**src/rtl/display_serializer_pkg.sv**
```systemverilog
// Shared types and constants for the 7-segment serial display driver:
// FSM state encoding and active-high {g,f,e,d,c,b,a} segment patterns.
package display_serializer_pkg;

  typedef enum logic [1:0] {
    S_IDLE  = 2'd0,
    S_LOAD  = 2'd1,
    S_SHIFT = 2'd2,
    S_LATCH = 2'd3
  } state_t;

  localparam logic [6:0] SEG_0     = 7'h3F;
  localparam logic [6:0] SEG_1     = 7'h06;
  localparam logic [6:0] SEG_2     = 7'h5B;
  localparam logic [6:0] SEG_3     = 7'h4F;
  localparam logic [6:0] SEG_4     = 7'h66;
  localparam logic [6:0] SEG_5     = 7'h6D;
  localparam logic [6:0] SEG_6     = 7'h7D;
  localparam logic [6:0] SEG_7     = 7'h07;
  localparam logic [6:0] SEG_8     = 7'h7F;
  localparam logic [6:0] SEG_9     = 7'h6F;
  localparam logic [6:0] SEG_BLANK = 7'h00;

  // Non-decimal codes (10-15) map to a dark digit rather than a glyph.
  function automatic logic [6:0] seg_pattern(input logic [3:0] bcd);
    logic [6:0] seg;
    seg = SEG_BLANK;
    case (bcd)
      4'd0:    seg = SEG_0;
      4'd1:    seg = SEG_1;
      4'd2:    seg = SEG_2;
      4'd3:    seg = SEG_3;
      4'd4:    seg = SEG_4;
      4'd5:    seg = SEG_5;
      4'd6:    seg = SEG_6;
      4'd7:    seg = SEG_7;
      4'd8:    seg = SEG_8;
      4'd9:    seg = SEG_9;
      default: seg = SEG_BLANK;
    endcase
    return seg;
  endfunction

endpackage

```
**src/rtl/seven_seg_decode.sv**
```systemverilog
// Combinational BCD to 7-segment decoder; blank forces every segment off.
module seven_seg_decode
  import display_serializer_pkg::*;
(
  input  logic [3:0] bcd,
  input  logic       blank,
  output logic [6:0] seg
);

  always_comb begin
    seg = SEG_BLANK;
    if (!blank) seg = seg_pattern(bcd);
  end

endmodule

```
**src/rtl/display_serializer.sv**
```systemverilog
// Serial driver for a chain of 7-segment+DP shift-register digits: snapshot,
// decode, shift out MSD first on serial_out/clk_out, then pulse latch_out.
module display_serializer
  import display_serializer_pkg::*;
#(
  parameter int NUM_DIGITS   = 6,
  parameter int CLK_DIV      = 1,
  parameter int AUTO_REFRESH = 0,
  parameter int LZ_BLANK     = 0
) (
  input  logic                    clk,
  input  logic                    reset_n,
  input  logic                    en,
  input  logic                    start,
  input  logic [4*NUM_DIGITS-1:0] digits_bcd,
  input  logic [NUM_DIGITS-1:0]   dp,
  output logic                    busy,
  output logic                    frame_done,
  output logic                    serial_out,
  output logic                    clk_out,
  output logic                    latch_out,
  output state_t                  fsm_state
);

  localparam int BITS = 8 * NUM_DIGITS;
  localparam int CW   = $clog2(BITS + 1);
  localparam int DW   = (CLK_DIV > 1) ? $clog2(CLK_DIV) : 1;

  // Handshake: start is sampled only in IDLE (never queued); busy is high from
  // LOAD through LATCH; frame_done marks the single IDLE cycle after LATCH, and a
  // start seen in that same cycle launches the next frame immediately.
  state_t          state_q, state_d;
  logic [DW-1:0]   div_q;
  logic [CW-1:0]   bit_q;
  logic            phase_q;
  logic [BITS-1:0] sreg_q;
  logic            done_q;
  logic            div_last;
  logic            bit_last;

  logic [NUM_DIGITS-1:0] blank;
  logic [6:0]            seg [NUM_DIGITS];
  logic [BITS-1:0]       frame_word;

  assign div_last = (div_q == DW'(CLK_DIV - 1));
  assign bit_last = (bit_q == CW'(BITS - 1));

  // Leading-zero run from the MSD; digit 0 is never part of it.
  always_comb begin
    logic lead;
    lead  = 1'b1;
    blank = '0;
    if (LZ_BLANK != 0) begin
      for (int i = NUM_DIGITS - 1; i > 0; i--) begin
        lead     = lead && (digits_bcd[4*i +: 4] == 4'd0);
        blank[i] = lead;
      end
    end
  end

  for (genvar i = 0; i < NUM_DIGITS; i++) begin : g_digit
    seven_seg_decode u_dec (
      .bcd   (digits_bcd[4*i +: 4]),
      .blank (blank[i]),
      .seg   (seg[i])
    );
    assign frame_word[8*i +: 8] = {dp[i] & ~blank[i], seg[i]};
  end

  always_ff @(posedge clk or negedge reset_n) begin
    if (!reset_n) state_q <= S_IDLE;
    else          state_q <= state_d;
  end

  always_comb begin
    state_d = state_q;
    unique case (state_q)
      S_IDLE:  if ((AUTO_REFRESH != 0) || start) state_d = S_LOAD;
      S_LOAD:  state_d = S_SHIFT;
      S_SHIFT: if (phase_q && div_last && bit_last) state_d = S_LATCH;
      S_LATCH: if (div_last) state_d = S_IDLE;
      default: state_d = S_IDLE;
    endcase
  end

  // sreg_q[BITS-1] is the bit on the wire; it advances when a high phase ends,
  // so the new bit appears on the first low cycle of the next bit period.
  always_ff @(posedge clk or negedge reset_n) begin
    if (!reset_n) begin
      div_q   <= '0;
      bit_q   <= '0;
      phase_q <= 1'b0;
      sreg_q  <= '0;
      done_q  <= 1'b0;
    end else begin
      done_q <= (state_q == S_LATCH) && div_last;
      unique case (state_q)
        S_LOAD: begin
          sreg_q  <= en ? frame_word : '0;
          div_q   <= '0;
          bit_q   <= '0;
          phase_q <= 1'b0;
        end
        S_SHIFT: begin
          if (div_last) begin
            div_q   <= '0;
            phase_q <= ~phase_q;
            if (phase_q) begin
              bit_q  <= bit_q + CW'(1);
              sreg_q <= {sreg_q[BITS-2:0], 1'b0};
            end
          end else begin
            div_q <= div_q + DW'(1);
          end
        end
        S_LATCH: div_q <= div_last ? '0 : div_q + DW'(1);
        default: begin
          div_q   <= '0;
          bit_q   <= '0;
          phase_q <= 1'b0;
        end
      endcase
    end
  end

  assign busy       = (state_q != S_IDLE);
  assign clk_out    = (state_q == S_SHIFT) && phase_q;
  assign latch_out  = (state_q == S_LATCH);
  assign serial_out = (state_q == S_SHIFT) && sreg_q[BITS-1];
  assign frame_done = done_q;
  assign fsm_state  = state_q;

endmodule

```
**config.mk**
```make
export PLATFORM = asap7
export DESIGN_NAME = display_serializer
export DESIGN_NICKNAME = d
export VERILOG_FILES = /design/src/rtl/display_serializer_pkg.sv /design/src/rtl/seven_seg_decode.sv /design/src/rtl/display_serializer.sv
export SDC_FILE = /design/constraint.sdc
export NUM_CORES = 1
export LEC_CHECK = 0
export BUFFER_PORTS_ARGS = -buffer_cell BUFx2_ASAP7_75t_R
export CAP_MARGIN = 20
export CORE_MARGIN = 2
export CORE_UTILIZATION = 55
export CORNER = BC
export DETAILED_ROUTE_END_ITERATION = 7
export GPL_ROUTABILITY_DRIVEN = 0
export PLACE_DENSITY = 0.76
export SETUP_SLACK_MARGIN = 5.0
export SLEW_MARGIN = 20
export SYNTH_ARGS = -nofsm -noshare
export SYNTH_HDL_FRONTEND = slang
export SYNTH_SLANG_ARGS = --single-unit
```
**constraint.sdc**
```tcl
# times in ps, capacitances in fF
create_clock -name clk -period 220 [get_ports clk]
set_input_delay 11 -clock clk [delete_from_list [all_inputs] [get_ports clk]]
set_output_delay 11 -clock clk [all_outputs]
set_load 3 [all_outputs]
```
Yosys cells after proc, flatten, opt, wreduce, memory -nomap -nowiden

Memories as Yosys holds them, arrays and structs flattened.
Cells that the tools add are included.
W data, S select, Z words.

Memories kept: 6
Bits in latches: 0
RAM bits: 0
Input bits: 34
ROM bits: 672
Word-level logic and storage cells: 54
Bits in registers: 59

Multiplexer cells: 15
Bitwise operators: 3
Multipliers: 0
Magnitude comparators: 0
Equal/unequal tests: 9
$add $sub $neg: 2
Shift-type cells: 0
Reduce and logical (&&, ||, !) cells: 13
Divide/modulo/power cells: 0

Memory list:

| name             | words | width | read ports | clocked after memory_dff | write ports | RTL line                     | text |
|---|---|---|---|---|---|---|---|
| (name not given) | 16    | 7     | 1          | 0                        | 0           | display_serializer_pkg.sv:28 | `case (bcd)` |
| (name not given) | 16    | 7     | 1          | 0                        | 0           | display_serializer_pkg.sv:28 |  |
| (name not given) | 16    | 7     | 1          | 0                        | 0           | display_serializer_pkg.sv:28 |  |
| (name not given) | 16    | 7     | 1          | 0                        | 0           | display_serializer_pkg.sv:28 |  |
| (name not given) | 16    | 7     | 1          | 0                        | 0           | display_serializer_pkg.sv:28 |  |
| (name not given) | 16    | 7     | 1          | 0                        | 0           | display_serializer_pkg.sv:28 |  |

Operators by type and width:

| cell                  | count |
|---|---|
| $mux W48              | 3 |
| $pmux W48 S2          | 1 |
| $mux W6               | 2 |
| $pmux W6 S2           | 1 |
| $ne A2 B2 Y1 const B  | 5 |
| $reduce_and A3 Y1     | 3 |
| $pmux W2 S4           | 1 |
| $add A6 B1 Y6 const B | 1 |
| $eq A6 B6 Y1 const B  | 1 |
| $mux W2               | 3 |
| $logic_and A1 B1 Y1   | 5 |
| $eq A2 B2 Y1 const B  | 2 |
| $reduce_bool A2 Y1    | 2 |
| $mux W1               | 3 |
| $not A1 Y1            | 3 |
| $eq A2 B1 Y1 const B  | 1 |
| $logic_not A2 Y1      | 1 |
| $pmux W1 S2           | 1 |
| $reduce_and A2 Y1     | 1 |
| $reduce_or A2 Y1      | 1 |
| $add A1 B1 Y1 const B | 1 |

Longest topological paths before layout

Gate-level depths: netlist of run 1.

Depth in word-level cells: 5
Gate-level depth with buffers: 7
Depth with buffers taken out: 4

Hierarchy

Synthesis of run 1 repeated with hierarchy kept, for this count alone.

Cell total of the unflattened synthesis: 507
Area, all modules: 67.330 µm²

Modules (own cells, without submodules):

| module             | area each (µm²) | cells an instance | times used | sequential area each (µm²) |
|---|---|---|---|---|
| display_serializer | 49.922          | 327               | 1          | 21.987 |
| seven_seg_decode   | 2.901           | 30                | 6          | 0.000 |

Worst setup path after synthesis of run 1

Ideal clock, no wire load.

Path kind: reg2reg
Start: register state_q[0], in the netlist fsm_state[0]
End: register bit_q[2]
Path slack: 47.4 ps
Period minus slack after synthesis: 172.6 ps
Arrival time: 158.0 ps
Required time: 205.4 ps
Stages on the path, launching flop included: 7
Cell sequence: DFFASRHQNx1 BUFx6f INVx3 BUFx4f OR4x1 XOR2x2 AND2x2

Longest elaborated chain between the ends: 3
Elaborated cells on any way between the ends: 7
Those cells by class: 4 x eq/ne; 1 x mux; 1 x bitwise; 1 x reduce/logical

Ends and longest elaborated chain:

| item                                                 | RTL line                  | text |
|---|---|---|
| from (decl)                                          | display_serializer.sv:32  | `state_t state_q, state_d;` |
| from (signal assigned)                               | display_serializer.sv:72  | `else state_q <= state_d;` |
| $eq A2 B2 Y1                                         | display_serializer.sv:97  | `unique case (state_q)` |
| $ne A2 B2 Y1 (no line) or $not A1 Y1 (tied branches) | --                        |  |
| $reduce_and A3 Y1 (no line)                          | --                        |  |
| to (signal assigned)                                 | display_serializer.sv:109 | `bit_q <= bit_q + CW'(1);` |
| to (decl)                                            | display_serializer.sv:34  | `logic [CW-1:0] bit_q;` |

Several ways; a longest one is shown, not always the timed one.
A chain may end at the register's enable or synchronous reset.

Worst setup path in the final report of run 1

Start: register state_q[1], in the netlist fsm_state[1]
End: output port clk_out

Longest elaborated chain between the ends: 2

Ends and longest elaborated chain:

| item                | RTL line                  | text |
|---|---|---|
| $eq A2 B2 Y1        | display_serializer.sv:127 | `assign clk_out = (state_q == S_SHIFT) && phase_q;` |
| $logic_and A1 B1 Y1 | display_serializer.sv:127 |  |
| to (decl)           | display_serializer.sv:20  | `output logic clk_out,` |

Every way passes these cells.

==> summary.md, run 1 <==
| Metric | Value |
|---|---|
| Status | `finished, final reports clean` |
| DRC | `0` |
| Asr flop ratio synth | `100%` |
| Number of global-route vias before repair | `3691` |
| Longest Clk Path Bufs | `2` |
| Hold path depth | `4` |
| Pleak | `0.0339 uW` |
| Nets@finish | `544` |
| Crit path largest cell delay | `53 ps` |
| Chip height | `14.2 um` |
| Sequential area share after synthesis | `38.5%` |
| Layout area overhead | `16.1%` |
| Antenna viol nets, final | `0` |
| Synthesis Warnings | `1` |
| Final setup viols | `0` |
| Crit end category | `output port` |
| Cell variety after synth | `32` |
| WP data required | `209 ps` |
| Fin. max-slew vios | `0` |
| Core ar. | `101 um2` |
| CP max FO | `49` |
| Ports | `41` |
| Mapped Area | `57.1 um2` |
| Total power | `2110 uW` |
| Relative slew slack | `74.3%` |
| Critical-path cell list | `INVx4, AND3x4, BUFx10, BUFx3` |
| Initial Util | `56.6%` |
| CP arrival | `193 ps` |
| Cts bufs inserted | `9` |
| Worst Skew | `4.86 ps` |
| Ant. Diodes | `0` |
| Unrepaired setup endpoints after global routing | `false` |
| Vias | `4093` |
| Synthesized flop and latch total | `58` |
| Maxcap violations | `0` |
| Most frequent cells in the layout | `90 x BUFx2, 58 x DFFASRHQNx1, 58 x TIEHIx1, 53 x AO21x1, 40 x AOI22x1` |
| Hold Path Class | `in2reg` |
| Critical Path Stages | `4` |
| Type of the worst setup path | `reg2out` |
| Largest net degree at the start of global routing | `50` |
| Die X | `14.2 um` |
| Max rail drop VDD | `9290 uV` |
| First-pass GRT wire length | `1740 um` |
| Rows | `37` |
| Tcrit/Tclk final | `92.8%` |
| Worst slew pin tran | `82.3 ps` |
| Post-synth top flop | `DFFASRHQNx1` |
| CP delay by family, top | `buffers and inverters` |
| Slowest CP cell | `DFFASRHQNx1` |
| Min Tclk post-route | `204 ps` |
| Worst Path Buf+Inv | `3` |
| Mean Syn Cell Area | `0.145 um2` |
| CTS sink cnt | `58` |
| I/O Buffers | `40` |
| Total routed wirelength | `1070 um` |
| PD cells | `31900 nW/um2` |
| TritonCTS clock tree | `built` |
| Most common cell after layout, fill and taps aside | `BUFx2` |
| Starting DRT DRC Count | `128` |
| Gr usage total | `6.57%` |
| Placed Instances | `527` |
| Clock latency at the later pin of the worst-skew pair | `46 ps` |
| Die ar. | `201 um2` |
| DP Wirelength | `736 um` |
| Grt ovf | `0` |
| CTS clk-pin slew, worst paths | `23 ps` |
| Peak Freq | `4900 MHz` |
| Vias per cell | `6.95` |
| Count of final hold-check violations | `0` |
| Crit start category | `flip-flop` |
| Clock root buffer | `BUFx2` |
| H-tree levels | `3` |
| Layout Cells excl Fill | `589` |
| Final TNS setup | `0 ps` |
| Filler instances | `535` |
| DR WL/cell | `1.81 um` |
| Mapped Cells | `393` |
| Layout cell share with drive strength beyond 1 | `32.4%` |
| Detailed Routing Iterations Pass 1 | `3` |
| Worst reg2reg path depth | `8` |
==> synth_stat cells, types with 3 or more instances <==
library cell | number | area share [%]
XNOR2x2 | 13 | 3.6
AND2x2 | 5 | 0.77
OR4x1 | 4 | 0.71
NAND2x1 | 27 | 4.1
AOI22x1 | 40 | 10
BUFx12f | 3 | 1.4
BUFx6f | 5 | 1.3
OA211x2 | 6 | 1.2
AOI21x1 | 6 | 1.2
DFFASRHQNx1 | 58 | 38
OA21x2 | 15 | 2.7
NAND3x1 | 5 | 1.4
AOI221x1 | 6 | 2.1
NOR2x1 | 8 | 1.2
BUFx3 | 7 | 1.1
AO21x1 | 53 | 8.1
XOR2x2 | 4 | 1.1
MAJx2 | 6 | 1.4
INVx1 | 26 | 2.0
OAI21x1 | 30 | 6.1
BUFx2 | 32 | 4.1
AND3x1 | 8 | 1.2
OR3x1 | 17 | 2.6
==> worst register-to-register path, delay by kind of cell, from the launching register on <==
kind,cells,stage delay (ps)
buf+inv,5,88
flops,1,57
simple gates,1,23
compound gates,2,19
==> flip-flops by register name, indices dropped and copies added (netlist names) <==
name and cells:
frame_done 1, bit_q 6, fsm_state 2, phase_q 1, sreg_q 48
==> where the power goes <==
group / internal [uW] / switching, uW
Combinational: 447 / 538
Clock: 143 / 156
Sequential: 677 / 153
Total: 1270 / 847
==> kinds of logic (layout without fill, tap and decap cells) <==
| kind of cell | Yosys count | after routing | synth area share [%] |
|---|---|---|---|
| flops | 58 | 58 | 38.5 |
| xor+xnor | 17 | 17 | 4.77 |
| fa+ha+maj | 6 | 6 | 1.38 |
| buf+inv | 76 | 141 | 10.3 |
| other cells | 1 | 58 | 0.0766 |
| compound gates | 158 | 158 | 32.2 |
| simple gates | 77 | 77 | 12.8 |
==> worst paths after layout <==
| kind | end | start | slack [ps] |
|---|---|---|---|
| max in group asynchronous | sreg_q[37]$_DFFE_PN0P_ | reset_n | 177 |
| worst max-delay path | clk_out | fsm_state[1]$_DFFE_PN0P_ | 16 |
| worst max register to register | sreg_q[31]$_DFFE_PN0P_ | fsm_state[0]$_DFFE_PN0P_ | 20 |
| min in group asynchronous | fsm_state[1]$_DFFE_PN0P_ | reset_n | 13 |
| worst min register to register | sreg_q[18]$_DFFE_PN0P_ | sreg_q[18]$_DFFE_PN0P_ | 39 |
| worst min-delay path | sreg_q[11]$_DFFE_PN0P_ | digits_bcd[7] | 2 |
==> per-layer routing <==
layer  wire length (um)  GRT usage [%]  vias up
M5                   42           2.22        0
M2                  396           14.5     2299
M7                    0              0        -
M1                    -              -     1546
M6                    0              0        0
M4                   80           2.12       40
M3                  546           13.3      208
==> what timing repair did <==
action | in CTS | in global routing
resized for setup | 0 | 2
setup buffers | 1 | 3
endpoints found under the hold margin | 58 | 6
endpoints found under the setup margin | 1 | 1
gates cloned | 0 | 0
hold buffers | 36 | 6
==> stage by stage <==
stage               setup WS (ps)  hold WS, ps  instance area [um2]  utilization [%]
global route                 6.42       0.0817                 66.4             65.8
detailed placement           29.1         15.1                 61.3             60.7
finish                       15.9         2.32                 66.4             65.8
CTS                          5.76       0.0758                 65.6             65.0
floorplan                    47.4        -5.90                 59.6                -
global placement             32.8         15.1                 61.3             60.7
==> layout make-up <==
class	count	area (um2)	area share, %
clock buffers	13	1.36	2.04
tie cells	58	2.54	3.82
repair buffers	97	7.54	11.4
inverters	28	1.30	1.96
multi-input cells	258	29.2	44.1
well taps	74	2.16	3.25
flip-flops and latches	58	22.0	33.1
clock inverters	3	0.248	0.374
Power figures use the tool's default switching activity.
==> run 2: changes to the inputs <==
--- a/config.mk
+++ b/config.mk
@@ -10,10 +10,11 @@
 export CORE_MARGIN = 2
 export CORE_UTILIZATION = 55
 export CORNER = BC
+export CTS_BUF_LIST = BUFx8_ASAP7_75t_R
 export DETAILED_ROUTE_END_ITERATION = 7
 export GPL_ROUTABILITY_DRIVEN = 0
 export PLACE_DENSITY = 0.76
-export SETUP_SLACK_MARGIN = 5.0
+export SETUP_SLACK_MARGIN = 40.0
 export SLEW_MARGIN = 20
 export SYNTH_ARGS = -nofsm -noshare
 export SYNTH_HDL_FRONTEND = slang
==> constraint.sdc (replaced) <==
# times in ps, capacitances in fF
create_clock -name clk -period 210 [get_ports clk]
set_input_delay 10.5 -clock clk [delete_from_list [all_inputs] [get_ports clk]]
set_output_delay 10.5 -clock clk [all_outputs]
set_load 3 [all_outputs]
==> summary.md, run 2 (synthesis gave the netlist of run 1 again) <==
| Metric | Value |
|---|---|
| Cts bufs inserted | `9` |
| Length of routed M3 wiring | `529 um` |
| Min Tclk post-route | `169 ps` |
| Post-Place Worst Slack | `19.1 ps` |
| Detailed Routing Iterations Pass 1 | `3` |
| Hold path depth | `4` |
| Final worst setup slack | `40.5 ps` |
| Count of final hold-check violations | `0` |
| Die ar. | `201 um2` |
| Final Hold Slack | `0.296 ps` |
| Total power | `2360 uW` |
| Most frequent cells in the layout | `58 x DFFASRHQNx1, 58 x TIEHIx1, 54 x BUFx2, 53 x AO21x1, 40 x AOI22x1` |
| Tcrit/Tclk final | `80.7%` |
| PD cells | `35400 nW/um2` |
| CP delay by family, top | `flip-flops` |
| Max reg flops | `48` |
| Clock root buffer | `BUFx8` |
| Fin. max-slew vios | `0` |
| Worst slew pin tran | `169 ps` |
| Number of global-route vias before repair | `3650` |
| Peak Freq | `5900 MHz` |
| Max rail drop VDD | `10100 uV` |
| Vias | `4023` |
| Clock latency at the later pin of the worst-skew pair | `39 ps` |
| Status | `finished, final reports clean` |
| CTS sink cnt | `58` |
| Top reg by flops | `sreg_q` |
| M4 WL | `99 um` |
| Total routed wirelength | `1060 um` |
| Vias per cell | `7.03` |
| Longest Clk Path Bufs | `2` |
| TritonCTS clock tree | `built` |
| DR WL/cell | `1.85 um` |
| Maxcap violations | `0` |
| Layout Cells excl Fill | `572` |
| Largest net degree at the start of global routing | `59` |
| Chip height | `14.2 um` |
| H-tree levels | `3` |
| Unrepaired setup endpoints after global routing | `true` |
| CP arrival | `193 ps` |
| DRT M2 WL | `377 um` |
| Layout area overhead | `16.7%` |
| Crit end category | `flip-flop` |
| Relative slew slack | `47.2%` |
| Core ar. | `101 um2` |
| Hold Crit Start | `dp[2]` |
| Type of the worst setup path | `reg2reg` |
| Die X | `14.2 um` |
| Worst Skew | `1.79 ps` |
| Worst r2r src | `fsm_state[1]$_DFFE_PN0P_` |
| CTS clk-pin slew, worst paths | `10 ps` |
| Layout cell share with drive strength beyond 1 | `29.9%` |
| Rows | `37` |
| Crit start category | `flip-flop` |
| First-pass GRT wire length | `1730 um` |
| Pleak | `0.0352 uW` |
| Antenna viol nets, final | `0` |
| Final setup viols | `0` |
| Initial Util | `56.6%` |
| Ant. Diodes | `0` |
| Gr usage total | `6.51%` |
| Ports | `41` |
| Critical Path Stages | `5` |
| Crit path from | `fsm_state[1]$_DFFE_PN0P_` |
| Worst reg2reg path depth | `5` |
| Worst Path Buf+Inv | `2` |
| Slowest CP cell | `DFFASRHQNx1` |
| I/O Buffers | `40` |
| DRC | `0` |
| Starting DRT DRC Count | `46` |
| Grt ovf | `0` |
| CP max FO | `16` |
| Critical-path cell list | `BUFx3, AND2x2, NOR2x2, BUFx8, AOI221x1` |
| Placed Instances | `529` |
| Flop2flop setup slack | `41 ps` |
| DP Wirelength | `745 um` |
| Hold Path Class | `in2reg` |
| Nets@finish | `530` |
| WP data required | `234 ps` |
| Crit path largest cell delay | `50 ps` |
| Final TNS setup | `0 ps` |
[run 2: timing repair]
action	4_1_cts	5_1_grt
resized for setup	4	17
endpoints found under the hold margin	22	1
setup buffers	8	2
gates cloned	0	2
pin swaps	2	3
endpoints found under the setup margin	53	49
hold buffers	17	1
[run 2: cell type report]
cell class	instances	area, um2
fill	511	34.2
multi-input combinational	258	29.3
sequential	58	22.0
timing repair buffer	83	7.42
tie	58	2.54
tap	74	2.16
clock buffer	11	1.92
inverter	28	1.30
clock inverter	2	0.0875
[run 2: final timing paths]
kind	end
worst max register to register	sreg_q[39]$_DFFE_PN0P_
worst max-delay path	sreg_q[39]$_DFFE_PN0P_
min in group asynchronous	sreg_q[20]$_DFFE_PN0P_
worst min-delay path	sreg_q[23]$_DFFE_PN0P_
worst min register to register	sreg_q[18]$_DFFE_PN0P_
max in group asynchronous	bit_q[2]$_DFFE_PN0P_
[run 2: worst reg2reg max path: stages (launching register included)]
cell and delay [ps]:
DFFASRHQNx1 50, BUFx3 20, AND2x2 22, NOR2x2 15, BUFx8 27, AOI221x1 22
[run 2: metal layers]
layer	up-vias	global-route usage [%]	share of wire, %
M7	-	0	0
M6	0	0	0
M5	0	2.68	4.8
M4	41	1.73	9.4
M3	246	12.7	50
M2	2221	14.7	36
M1	1515	-	-
[run 2: power by group]
group / switching [uW] / internal, uW / total (uW) / leakage [uW]
combinational: 578 / 528 / 1110 / 0.0266
clock: 146 / 237 / 384 / 0.00171
sequential: 159 / 716 / 875 / 0.00688
[run 2: metrics by stage]
step           utilization (%)  instance area [um2]
5_1_grt                   66.1                 66.7
3_3_place_gp              60.8                 61.4
4_1_cts                   65.0                 65.6
2_1_floorplan                -                 59.7
6_report                  66.1                 66.7
3_5_place_dp              60.8                 61.4
==> run 3: changes to the inputs <==
==> constraint.sdc (replaced) <==
# times in ps, capacitances in fF
create_clock -name clk -period 160 [get_ports clk]
set_input_delay 8 -clock clk [delete_from_list [all_inputs] [get_ports clk]]
set_output_delay 8 -clock clk [all_outputs]
set_load 3 [all_outputs]
==> summary.md, run 3 (synthesis gave the netlist of run 1 again) <==
| Metric | Value |
|---|---|
| M3 Track Usage GR | `14.0%` |
| Clock root buffer | `BUFx8` |
| Worst slew pin tran | `54.6 ps` |
| TritonCTS clock tree | `built` |
| Relative slew slack | `82.9%` |
| Maxcap violations | `0` |
| Chip height | `14.2 um` |
| Core ar. | `101 um2` |
| DRC | `0` |
| Cts bufs inserted | `9` |
| Starting DRT DRC Count | `221` |
| Ant. Diodes | `0` |
| Count of final hold-check violations | `0` |
| Antenna viol nets, final | `0` |
| Nets@finish | `552` |
| Ports | `41` |
| Largest net degree at the start of global routing | `31` |
| Number of global-route vias before repair | `3785` |
| GRT busiest layer | `M2` |
| CTS clk-pin slew, worst paths | `11 ps` |
| Die ar. | `201 um2` |
| Unrepaired setup endpoints after global routing | `true` |
| Placed Instances | `541` |
| Initial Util | `56.6%` |
| CP max FO | `12` |
| Longest Clk Path Bufs | `2` |
| Fin. max-slew vios | `0` |
| Pleak | `0.0395 uW` |
| Gr usage total | `6.93%` |
| Filler instances | `506` |
| Total routed wirelength | `1110 um` |
| GR Util M2 | `15.5%` |
| I/O Buffers | `40` |
| WP data required | `186 ps` |
| Top reg by flops | `sreg_q` |
| H-tree levels | `3` |
| GR Util M4 | `2.03%` |
| Status | `finished, violations left` |
| Final TNS setup | `-341 ps` |
| Layout cell share with drive strength beyond 1 | `33.7%` |
| Sequential power share | `33.4%` |
| Vias per cell | `6.90` |
| Grt ovf | `0` |
| Net Sw Power | `1230 uW` |
| CP arrival | `195 ps` |
| Layout area overhead | `23.1%` |
| Tcrit/Tclk final | `106%` |
| First-pass GRT wire length | `1830 um` |
| Min Tclk post-route | `169 ps` |
| Worst Skew | `2.18 ps` |
| Rows | `37` |
| CTS sink cnt | `58` |
| Violations in the final reports | `negative setup slack` |
| Type of the worst setup path | `reg2reg` |
| Logic pwr share | `48.9%` |
| Switching share of power | `36.3%` |
| Die X | `14.2 um` |
| Clock share of power | `17.7%` |
| Clock latency at the later pin of the worst-skew pair | `40 ps` |
| Peak Freq | `5920 MHz` |
| Max reg flops | `48` |
| PD cells | `48300 nW/um2` |
| Crit start category | `flip-flop` |
| Detailed Routing Iterations Pass 1 | `4` |
| P_int | `2160 uW` |
| Crit end category | `flip-flop` |
| Final setup viols | `51` |
| Max rail drop VDD | `14900 uV` |
| Hold Path Class | `in2reg` |
| DR WL/cell | `1.86 um` |
| DP Wirelength | `779 um` |
| Layout Cells excl Fill | `596` |
| Vias | `4114` |
| Final worst setup slack | `-8.95 ps` |
| Most frequent cells in the layout | `58 x DFFASRHQNx1, 58 x TIEHIx1, 56 x BUFx2, 53 x AO21x1, 40 x AOI22x1` |
run 3: worst paths after layout:
kind	to	slack [ps]	cells after the start	startpoint
worst max-delay path	sreg_q[27]$_DFFE_PN0P_	-9	7	fsm_state[1]$_DFFE_PN0P_
worst min-delay path	sreg_q[23]$_DFFE_PN0P_	1	3	en
worst max register to register	sreg_q[27]$_DFFE_PN0P_	-9	7	fsm_state[1]$_DFFE_PN0P_
worst min register to register	sreg_q[16]$_DFFE_PN0P_	39	1	sreg_q[16]$_DFFE_PN0P_
max in group asynchronous	sreg_q[12]$_DFFE_PN0P_	137	4	reset_n
min in group asynchronous	sreg_q[27]$_DFFE_PN0P_	5	4	reset_n
run 3: worst max-delay path: stages (launching register included):
cell and delay (ps):
DFFASRHQNx1 43, BUFx3 19, INVx6 6, AND3x4 23, BUFx3 15, BUFx6f 14
OR3x1 14, AND3x1 17
run 3: area by class of cell:
class	instances	area (um2)	share of cell area, %
clock buffers	14	2.45	3.48
clock inverters	1	0.0729	0.104
inverters	28	1.40	1.99
multi-input cells	258	29.4	41.8
flip-flops and latches	58	22.0	31.2
well taps	74	2.16	3.07
tie cells	58	2.54	3.61
repair buffers	105	10.4	14.7
run 3: power by group through the flow:
stage                     registers, uW  logic [uW]  clock network (uW)
after floorplan                    1120        1310                   0
after global placement             1150        1380                   0
after detailed placement           1150        1390                   0
after CTS                          1130        1620                 602
after global routing               1150        1730                 621
final                              1140        1660                 601
run 3: per-layer routing:
layer  part of all wire, %  wire length [um]
M2                      36               401
M3                      51               566
M4                     8.8                98
M5                     3.7                41
M6                       0                 0
M7                       0                 0
run 3: repair_timing:
item | in CTS | in global routing
setup endpoints to repair | 63 | 62
hold buffers | 22 | 0
pin swaps | 10 | 12
hold endpoints to repair | 34 | 0
gates resized for setup | 37 | 4
gates cloned | 4 | 0
setup buffers | 9 | 5
run 3: through the flow:
stage          total power [uW]  hold WS, ps  util, %  worst slack [ps]  cell area (um2)
6_report                   3400         1.45     69.8             -8.95             70.4
5_1_grt                    3500         2.11     69.8             -13.8             70.4
4_1_cts                    3360         1.99     69.1             -5.68             69.8
3_5_place_dp               2540         12.5     62.4             -6.06             63.0
3_3_place_gp               2520         12.5     62.4             -4.50             63.0
2_1_floorplan              2430        -8.90        -             -3.14             60.1
